### src/rtl/vector_dot_accum_pkg.sv
// Shared opcodes, readout sizing helpers and FSM state type for the
// vector dot-product accumulator.
package vdot_pkg;

  localparam logic [2:0] OP_LOAD_W   = 3'b000;
  localparam logic [2:0] OP_LOAD_A   = 3'b001;
  localparam logic [2:0] OP_READ_S   = 3'b010;
  localparam logic [2:0] OP_NOP      = 3'b011;
  localparam logic [2:0] OP_ACCUM    = 3'b100;
  localparam logic [2:0] OP_CLR_ACC  = 3'b101;
  localparam logic [2:0] OP_READ_ACC = 3'b110;
  localparam logic [2:0] OP_CLR_ALL  = 3'b111;

  localparam logic [5:0] BCAST_ADDR = 6'h3F;

  function automatic int clog2(input int v);
    int r;
    r = 0;
    for (int i = 0; i < 31; i++) begin
      if ((1 << i) < v) r = i + 1;
    end
    return r;
  endfunction

  function automatic int nbeats(input int acc_w, input int out_w);
    return (acc_w + out_w - 1) / out_w;
  endfunction

  typedef enum logic {ST_IDLE, ST_SHIFT} state_e;

endpackage

### src/rtl/vector_dot_accum_mac_lane.sv
// One MAC lane: weight/activation registers and a signed or unsigned
// full-width product.
module mac_lane
  import vdot_pkg::*;
#(
  parameter int DATA_W = 8
) (
  input  logic                  clk,
  input  logic                  rst,
  input  logic                  clr,
  input  logic                  we_w,
  input  logic                  we_a,
  input  logic [DATA_W-1:0]     data_in,
  input  logic                  signed_mode,
  output logic [2*DATA_W-1:0]   prod
);

  logic [DATA_W-1:0]   w_q, w_d, a_q, a_d;
  logic [2*DATA_W-1:0] ext_w, ext_a;

  always_comb begin
    w_d = w_q;
    a_d = a_q;
    if (clr) begin
      w_d = '0;
      a_d = '0;
    end else begin
      if (we_w) w_d = data_in;
      if (we_a) a_d = data_in;
    end
  end

  always_ff @(posedge clk) begin
    if (rst) begin
      w_q <= '0;
      a_q <= '0;
    end else begin
      w_q <= w_d;
      a_q <= a_d;
    end
  end

  // The low 2*DATA_W bits of a product of sign-extended operands are the
  // signed product, so one multiplier serves both modes.
  always_comb begin
    ext_w = signed_mode ? {{DATA_W{w_q[DATA_W-1]}}, w_q} : {{DATA_W{1'b0}}, w_q};
    ext_a = signed_mode ? {{DATA_W{a_q[DATA_W-1]}}, a_q} : {{DATA_W{1'b0}}, a_q};
    prod  = ext_w * ext_a;
  end

endmodule

### src/rtl/vector_dot_accum.sv
// Multi-lane dot product with persistent accumulator and a framed,
// MSB-first narrow readout of a result snapshot.
//
// state    | meaning
// ST_IDLE  | op_ready=1, ops are executed on acceptance
// ST_SHIFT | streaming snapshot beats, incoming ops are dropped
module vector_dot_accum
  import vdot_pkg::*;
#(
  parameter int LANES  = 8,
  parameter int DATA_W = 8,
  parameter int ACC_W  = 24,
  parameter int OUT_W  = 8
) (
  input  logic              clk,
  input  logic              rst,
  input  logic              op_valid,
  input  logic [2:0]        op,
  input  logic [5:0]        addr,
  input  logic [DATA_W-1:0] data_in,
  input  logic              signed_mode,
  output logic              op_ready,
  output logic [OUT_W-1:0]  out_data,
  output logic              out_valid,
  output logic              out_last,
  output logic              busy
);

  localparam int NB    = nbeats(ACC_W, OUT_W);
  localparam int CNT_W = clog2(NB) + 1;
  localparam int EXT   = ACC_W - 2 * DATA_W;

  state_e              state_q, state_d;
  logic [CNT_W-1:0]    cnt_q, cnt_d;
  logic [ACC_W-1:0]    acc_q, acc_d;
  logic [ACC_W-1:0]    snap_q, snap_d;
  logic [ACC_W-1:0]    dot;
  logic [2*DATA_W-1:0] prod [LANES];
  logic                lane_clr, load_w, load_a;
  logic [NB*OUT_W-1:0] snap_pad;
  logic [OUT_W-1:0]    beat;

  for (genvar i = 0; i < LANES; i++) begin : g_lane
    logic hit;
    assign hit = (addr == BCAST_ADDR) || (addr == 6'(i));
    mac_lane #(.DATA_W(DATA_W)) u_lane (
      .clk         (clk),
      .rst         (rst),
      .clr         (lane_clr),
      .we_w        (load_w && hit),
      .we_a        (load_a && hit),
      .data_in     (data_in),
      .signed_mode (signed_mode),
      .prod        (prod[i])
    );
  end

  always_comb begin
    dot = '0;
    for (int i = 0; i < LANES; i++) begin
      dot = dot + (signed_mode ? {{EXT{prod[i][2*DATA_W-1]}}, prod[i]}
                               : {{EXT{1'b0}}, prod[i]});
    end
  end

  always_comb begin
    state_d  = state_q;
    cnt_d    = cnt_q;
    acc_d    = acc_q;
    snap_d   = snap_q;
    lane_clr = 1'b0;
    load_w   = 1'b0;
    load_a   = 1'b0;
    case (state_q)
      ST_IDLE: begin
        if (op_valid) begin
          case (op)
            OP_LOAD_W:   load_w = 1'b1;
            OP_LOAD_A:   load_a = 1'b1;
            OP_READ_S: begin
              snap_d  = dot;
              cnt_d   = CNT_W'(NB - 1);
              state_d = ST_SHIFT;
            end
            OP_ACCUM:    acc_d = acc_q + dot;
            OP_CLR_ACC:  acc_d = '0;
            OP_READ_ACC: begin
              snap_d  = acc_q;
              cnt_d   = CNT_W'(NB - 1);
              state_d = ST_SHIFT;
            end
            OP_CLR_ALL: begin
              lane_clr = 1'b1;
              acc_d    = '0;
            end
            default: ;
          endcase
        end
      end
      ST_SHIFT: begin
        if (cnt_q == '0) state_d = ST_IDLE;
        else             cnt_d   = cnt_q - CNT_W'(1);
      end
      default: state_d = ST_IDLE;
    endcase
  end

  always_ff @(posedge clk) begin
    if (rst) begin
      state_q <= ST_IDLE;
      cnt_q   <= '0;
      acc_q   <= '0;
      snap_q  <= '0;
    end else begin
      state_q <= state_d;
      cnt_q   <= cnt_d;
      acc_q   <= acc_d;
      snap_q  <= snap_d;
    end
  end

  // Counter value selects the slice directly; top slice is zero-padded.
  always_comb begin
    snap_pad              = '0;
    snap_pad[ACC_W-1:0]   = snap_q;
    beat                  = '0;
    for (int b = 0; b < NB; b++) begin
      if (cnt_q == CNT_W'(b)) beat = snap_pad[b*OUT_W +: OUT_W];
    end
  end

  assign op_ready  = (state_q == ST_IDLE);
  assign busy      = !op_ready;
  assign out_valid = (state_q == ST_SHIFT);
  assign out_last  = out_valid && (cnt_q == '0);
  assign out_data  = out_valid ? beat : '0;

endmodule

### config.mk
export PLATFORM = ihp-sg13g2
export DESIGN_NAME = vector_dot_accum
export DESIGN_NICKNAME = d
export VERILOG_FILES = /design/src/rtl/vector_dot_accum_pkg.sv /design/src/rtl/vector_dot_accum_mac_lane.sv /design/src/rtl/vector_dot_accum.sv
export SDC_FILE = /design/constraint.sdc
export NUM_CORES = 2
export LEC_CHECK = 0
export ABC_AREA = 1
export BUFFER_PORTS_ARGS = -buffer_cell sg13g2_buf_2
export CORE_ASPECT_RATIO = 0.7
export CORE_UTILIZATION = 40
export CTS_BUF_LIST = sg13g2_buf_8
export DETAILED_ROUTE_END_ITERATION = 12
export PLACE_DENSITY = 0.55
export SETUP_SLACK_MARGIN = 0.1
export SYNTH_ARGS = -nofsm -noshare
export SYNTH_HDL_FRONTEND = slang
export SYNTH_SLANG_ARGS = --single-unit
### constraint.sdc
create_clock -name clk -period 5.9 [get_ports clk]
set_input_delay 0.295 -clock clk [delete_from_list [all_inputs] [get_ports clk]]
set_output_delay 0.295 -clock clk [all_outputs]
set_load 0.02 [all_outputs]
Word level (Yosys, flattened, before mapping). Index checks and enable logic that the tools add are counted.

Flip-flop bits (word level): 180. Input bits: 21. Memory bits (writable): 0. Bits in latches: 0. Logic and storage cells: 140. Memories: 0. Memory bits (read-only): 0. Output and inout port bits: 12.

Equal/unequal tests: 19. Add/sub/neg operators: 9. Divide/modulo/power cells: 0. $mul: 8. Reduce and logical (&&, ||, !) cells: 36. Shift operators: 0. Bitwise operators: 1. Muxes and demuxes: 47. $lt $le $gt $ge: 0.

Operator list (number): $mux 16 (16); $add 24x24->24 (8); $mux 24 (8); $mul 16x16->16 (8); $pmux 24 s2 (2); $mux 8 (4); $eq 6x3->1 const B (4); $logic_and 1x1->1 (17); $eq 3x3->1 const B (4); $eq 6x2->1 const B (2); $mux 1 (12); $mux 3 (3); $reduce_and 3->1 (3); $logic_or 1x1->1 (8); $eq 3x1->1 const B (2); $eq 3x2->1 const B (2); $eq 6x1->1 const B (1); $eq 6x6->1 const B (1); $logic_not 3->1 (2); $logic_not 6->1 (1); $ne 2x2->1 const B (3); $pmux 3 s2 (1); $reduce_or 2->1 (3); $reduce_bool 2->1 (2); other kinds (3) (3).

Depth between registers and ports, before layout.
Depth in word-level cells: 12. Mapped depth: 78. Depth with buffers taken out: 71.

Modules after synthesis. A second synthesis with hierarchy kept.

Cell total of the unflattened synthesis: 7996. Area total of the unflattened synthesis: 81101.9 µm².

By module, submodules not included: mac_lane (cells each 837, seq. area each 783.8 µm², area an instance 8414.8 µm², instances 8); vector_dot_accum (cells each 1300, seq. area each 2547.4 µm², area an instance 13783.7 µm², instances 1).

Worst setup path after synthesis. Ideal clock, no wire load.

Path kind: input -> register. Start point: input signed_mode. End point: register acc_q[23]. Required time: 5.782 ns. Arrival: 5.177 ns. Cell stages on the path: 59. Setup slack: 0.605 ns. Setup time: 0.118 ns. Cell sequence: buf_16 > inv_8 > buf_16 > buf_16 > buf_16 > buf_16 > buf_16 > buf_16 > buf_16 > buf_16 > a21oi_1 > o21ai_1 > xnor2_1 > xnor2_1 > xnor2_1 > xor2_1 > xnor2_1 > xor2_1 > (+23 left out) > nand2_2 > nand2_2 > inv_2 > nand2_2 > nand2_2 > nand3_1 > buf_4 > nand2_2 > nand3_1 > buf_8 > nor2b_2 > nand3_1 > nand2_2 > nand3_1 > nand2_2 > nand2_1 > nand2b_2 > nor2b_2.

Word-level cells in the longest chain between the ends: 12. Elaborated cells between the ends (all ways): 41. Those cells by class: 8 x add/sub; 8 x mul; 25 x mux.

RTL lines: from (decl) (line vector_dot_accum.sv:21) `input logic signed_mode,`; $mux 16 (on tied branches) (line vector_dot_accum_mac_lane.sv:46, vector_dot_accum_mac_lane.sv:47); $mul 16x16->16 (line vector_dot_accum_mac_lane.sv:48) `prod = ext_w * ext_a;`; $mux 24 (line vector_dot_accum.sv:61) `dot = dot + (signed_mode ? {{EXT{prod[i][2*DATA_W-1]}}, prod[i]}`; $add 24x24->24 (6 in series) (line vector_dot_accum.sv:61); $add 24x24->24 (*) (line vector_dot_accum.sv:61); $add 24x24->24 (*) (line vector_dot_accum.sv:85) `OP_ACCUM: acc_d = acc_q + dot;`; $pmux 24 s2 (*) (line vector_dot_accum.sv:77) `case (op)`; to (signal assigned) (line vector_dot_accum.sv:112) `acc_q <= '0;`; to (signal assigned) (line vector_dot_accum.sv:117) `acc_q <= acc_d;`; to (decl) (line vector_dot_accum.sv:35) `logic [ACC_W-1:0] acc_q, acc_d;`.

Every way passes the cells marked *; elsewhere a longest branch is shown, timed or not. A chain may end at the register's enable or synchronous reset.

Worst setup path after layout.
Start point: input signed_mode. End point: register acc_q[20].

Same word-level chain as after synthesis.

==> impl_metrics.env <==
export IMPL_status="complete, but fails checks"
export IMPL_violations="fanout limit"
export IMPL_h_tree_depth=5
export IMPL_synth_cell_type_count=39
export IMPL_clk_path_buf_depth=3
export IMPL_vdd_ir_drop_max_uv=3340
export IMPL_ant_nets=0
export IMPL_cpPeakStageDelay_ns=0.23
export IMPL_final_max_slew_viol_count=0
export IMPL_max_fanout_violation_count=1
export IMPL_antenna_violations_before_repair=3
export IMPL_via_count=48786
export IMPL_period_needed_ns=5.56
export IMPL_critical_path_endpoint_type="flip-flop"
export IMPL_setup_tns_ns=0
export IMPL_cts_inserted_buffers=49
export IMPL_postSynth_topFlopCell="sg13g2_dfrbpq_1"
export IMPL_achievable_frequency_ghz=0.180
export IMPL_number_of_maximum_capacitance_constraint_violations=0
export IMPL_synthCells=8424
export IMPL_cts_reportedPaths_clkPinSlew_ns=0.04
export IMPL_drc=0
export IMPL_grt_max_degree=17
export IMPL_synth_yosys_warnings=1
export IMPL_pre_cts_setup_slack_ns=-0.102
export IMPL_total_routing_resource_utilization_after_global_routing_pct=9.37
export IMPL_drt_wl_total_mm=188
export IMPL_postSynthRegisterBits=180
export IMPL_tapcell_inserted=0
export IMPL_clkLatencyLatePin_ns=0.38
export IMPL_power_static_leakage_nw=8070
export IMPL_worstPathRequired_ns=6.15
export IMPL_min_delay_worst_endpoint="g_lane[1].u_lane.w_q[0]$_SDFFE_PP0P_"
export IMPL_rsz_0062_raised_after_global_routing="true"
export IMPL_critical_path_peak_fanout=8
export IMPL_synth_top_cell_area_share_pct=15.6
export IMPL_post_drt_via_cell_ratio=5.52
export IMPL_rr_startpoint="g_lane[5].u_lane.a_q[2]$_SDFFE_PP0P_"
export IMPL_tightestPinTransition_ns=1.15
export IMPL_final_core_utilization_pct=41.5
export IMPL_worstReg2RegEnd="acc_q[23]$_SDFFE_PP0P_"
export IMPL_clock_skew_final_ns=0.0193
export IMPL_final_layout_size_suffix_gt1_share_pct=10.8
export IMPL_hold_path_startpoint="data_in[0]"
export IMPL_grt_pass1_wl_mm=285
export IMPL_worst_ep_arrival_ns=5.81
export IMPL_floorplan_rows=102
export IMPL_die_height_um=424
export IMPL_yosysTopAreaCell="sg13g2_xnor2_1"
export IMPL_layout_worst_path_cycle_share_pct=94.3
export IMPL_drt_pass1_iter_count=7
export IMPL_core_area_mm2=0.214
export IMPL_post_synth_main_area_contributors="sg13g2_xnor2_1 16%, sg13g2_nand2_1 14%, sg13g2_dfrbpq_1 10%, sg13g2_nand3_1 8.0%, sg13g2_xor2_1 7.2%"
export IMPL_worst_r2r_cell_count=52
export IMPL_sequential_area_share_after_synthesis_pct=10.2
export IMPL_gpl_final_weighted_congestion=0.488
export IMPL_dp_hpwl_mm=160
export IMPL_finalNonFillerCells=8845
export IMPL_design_final_nets=8856
export IMPL_overflow=0
export IMPL_synth_most_common_cell="sg13g2_nand2_1"
export IMPL_pwr_density_mw_per_mm2=32.3
export IMPL_setup_violations=0
export IMPL_cts_tree="done"
export IMPL_grt_pass1_vias=47082
export IMPL_io_pins=33
export IMPL_timing_hold_worst_path_depth=3
export IMPL_area_growth_synth_to_final_pct=2.67
export IMPL_synth_area_per_cell_um2=10.3
export IMPL_filler_cell_count=14398
export IMPL_fin_total_pwr_mw=2.87
export IMPL_clock_sink_count=180
export IMPL_die_area_mm2=0.251
export IMPL_rrSetupSlack_ns=0.34
export IMPL_placed_cells=8434
export IMPL_cp_start_kind="input pin"
export IMPL_clockRootBuffer="sg13g2_buf_8"
export IMPL_drtIter0Drc=2029
export IMPL_report_final_hold_viol_count=0
export IMPL_relSlewSlack_pct=54.1
export IMPL_critPathKind="input pin to flip-flop"
export IMPL_holdCritPathClass="input pin to flip-flop"
export IMPL_worst_setup_margin_ns=0.337
export IMPL_synth_common_cells="1,712 x sg13g2_nand2_1, 1,064 x sg13g2_inv_1, 928 x sg13g2_xnor2_1"
export IMPL_placement_io_buffers=32
export IMPL_critical_path_slowest_cell="sg13g2_nand3_1"
export IMPL_netlist_area_mm2=0.0865
export IMPL_floorplan_initialDensity_pct=40.4
export IMPL_die_width_um=591
export IMPL_route_detailed_wl_per_inst_um=21.3
export IMPL_insertedDiodeCount=0
what timing repair did:
item                                    in CTS  in global routing
endpoints found under the setup margin       1                 17
setup buffers                                4                345
pin swaps                                    3                370
endpoints found under the hold margin        5                  0
hold buffers                                 1                  0
gates resized for setup                      0                322
worst max-delay path by stage:
stage / start / end / slack (ns)
after CTS: g_lane[3].u_lane.w_q[1]$_SDFFE_PP0P_ / acc_q[22]$_SDFFE_PP0P_ / 0.13
after detailed placement: signed_mode / acc_q[22]$_SDFFE_PP0P_ / -0.10
after global routing: g_lane[3].u_lane.a_q[5]$_SDFFE_PP0P_ / acc_q[20]$_SDFFE_PP0P_ / -0.19
final: signed_mode / acc_q[20]$_SDFFE_PP0P_ / 0.34
after global placement: signed_mode / acc_q[22]$_SDFFE_PP0P_ / 0.03
after floorplan: signed_mode / acc_q[23]$_SDFFE_PP0P_ / 0.60
state kept, by name (all words and copies together), names as in the netlist:
| signal | count |
|---|---|
| snap_pad | 24 |
| g_lane.u_lane.a_q | 64 |
| g_lane.u_lane.w_q | 64 |
| cnt_q | 3 |
| acc_q | 24 |
| out_valid | 1 |
cells by family (layout without fill, tap and decap cells):
| group | count (synthesis) | count (layout) | synth area share (%) |
|---|---|---|---|
| xor gates and xnor gates | 1355 | 1355 | 22.7 |
| AOI/OAI and AO/OA | 1131 | 1131 | 12.5 |
| other | 1 | 180 | 0.00839 |
| DFF | 180 | 180 | 10.2 |
| and+or+nand+nor | 4027 | 4027 | 38.6 |
| muxes | 2 | 2 | 0.0419 |
| buffers and inverters | 1728 | 1970 | 15.9 |
area by class of cell:
type	instances	area [µm²]	share of cell area [%]
multi-input combinational	6515	64500	72.6
sequential	180	8930	10.1
timing repair buffer	793	6680	7.52
inverter	1116	6230	7.01
tie	180	1310	1.47
clock buffer	49	1160	1.30
clock inverter	12	65.3	0.0735
power breakdown:
group / switching [mW] / internal [mW]
combinational: 0.110 / 0.0319
clock: 0.440 / 0.616
sequential: 0.00502 / 1.66
total: 0.555 / 2.31
metal layers:
layer   vias up  global-route usage, %  wire (µm)
Metal1    26608                      -          -
Metal5        -                  0.167        916
Metal4       30                  0.176       4870
Metal2    21305                   19.0      86400
Metal3      843                   18.1      96000
critical path: cells and delay by family:
| kind | cells | cell delay [ns] |
|---|---|---|
| simple gates | 27 | 2.45 |
| xor+xnor | 12 | 1.77 |
| compound gates | 1 | 0.10 |
| buf+inv | 10 | 1.15 |
cell usage in the layout (no fill, tap or decap), types with 7 or more instances in the layout:
cell             instances
sg13g2_nand2_1        1619
sg13g2_inv_1          1065
sg13g2_xnor2_1         928
sg13g2_nand3_1         763
sg13g2_buf_1           598
sg13g2_a21oi_1         589
sg13g2_nor2_1          542
sg13g2_xor2_1          427
sg13g2_nand2_2         402
sg13g2_o21ai_1         356
sg13g2_nand2b_1        230
sg13g2_tiehi           180
sg13g2_nor2b_1         136
sg13g2_buf_2           135
sg13g2_dfrbpq_1        117
sg13g2_and2_1          107
sg13g2_nor2_2           88
sg13g2_a22oi_1          82
sg13g2_buf_8            76
sg13g2_dfrbpq_2         63
sg13g2_a21o_1           57
sg13g2_inv_2            55
sg13g2_a21oi_2          44
sg13g2_nand3b_1         34
sg13g2_buf_4            32
sg13g2_or2_1            28
sg13g2_nand2b_2         23
sg13g2_nor2b_2          20
sg13g2_nor3_1           13
sg13g2_inv_4             7
sg13g2_nand4_1           7
sg13g2_and2_2            7
per-stage QoR:
stage / hold slack, ns / area, µm²
finish: 0.169 / 88800
global route: 0.102 / 88800
CTS: 0.0870 / 85000
detailed placement: 0.285 / 83700
global placement: 0.273 / 83700
floorplan: 0.282 / 87800
(Power assumes the default switching activity.)
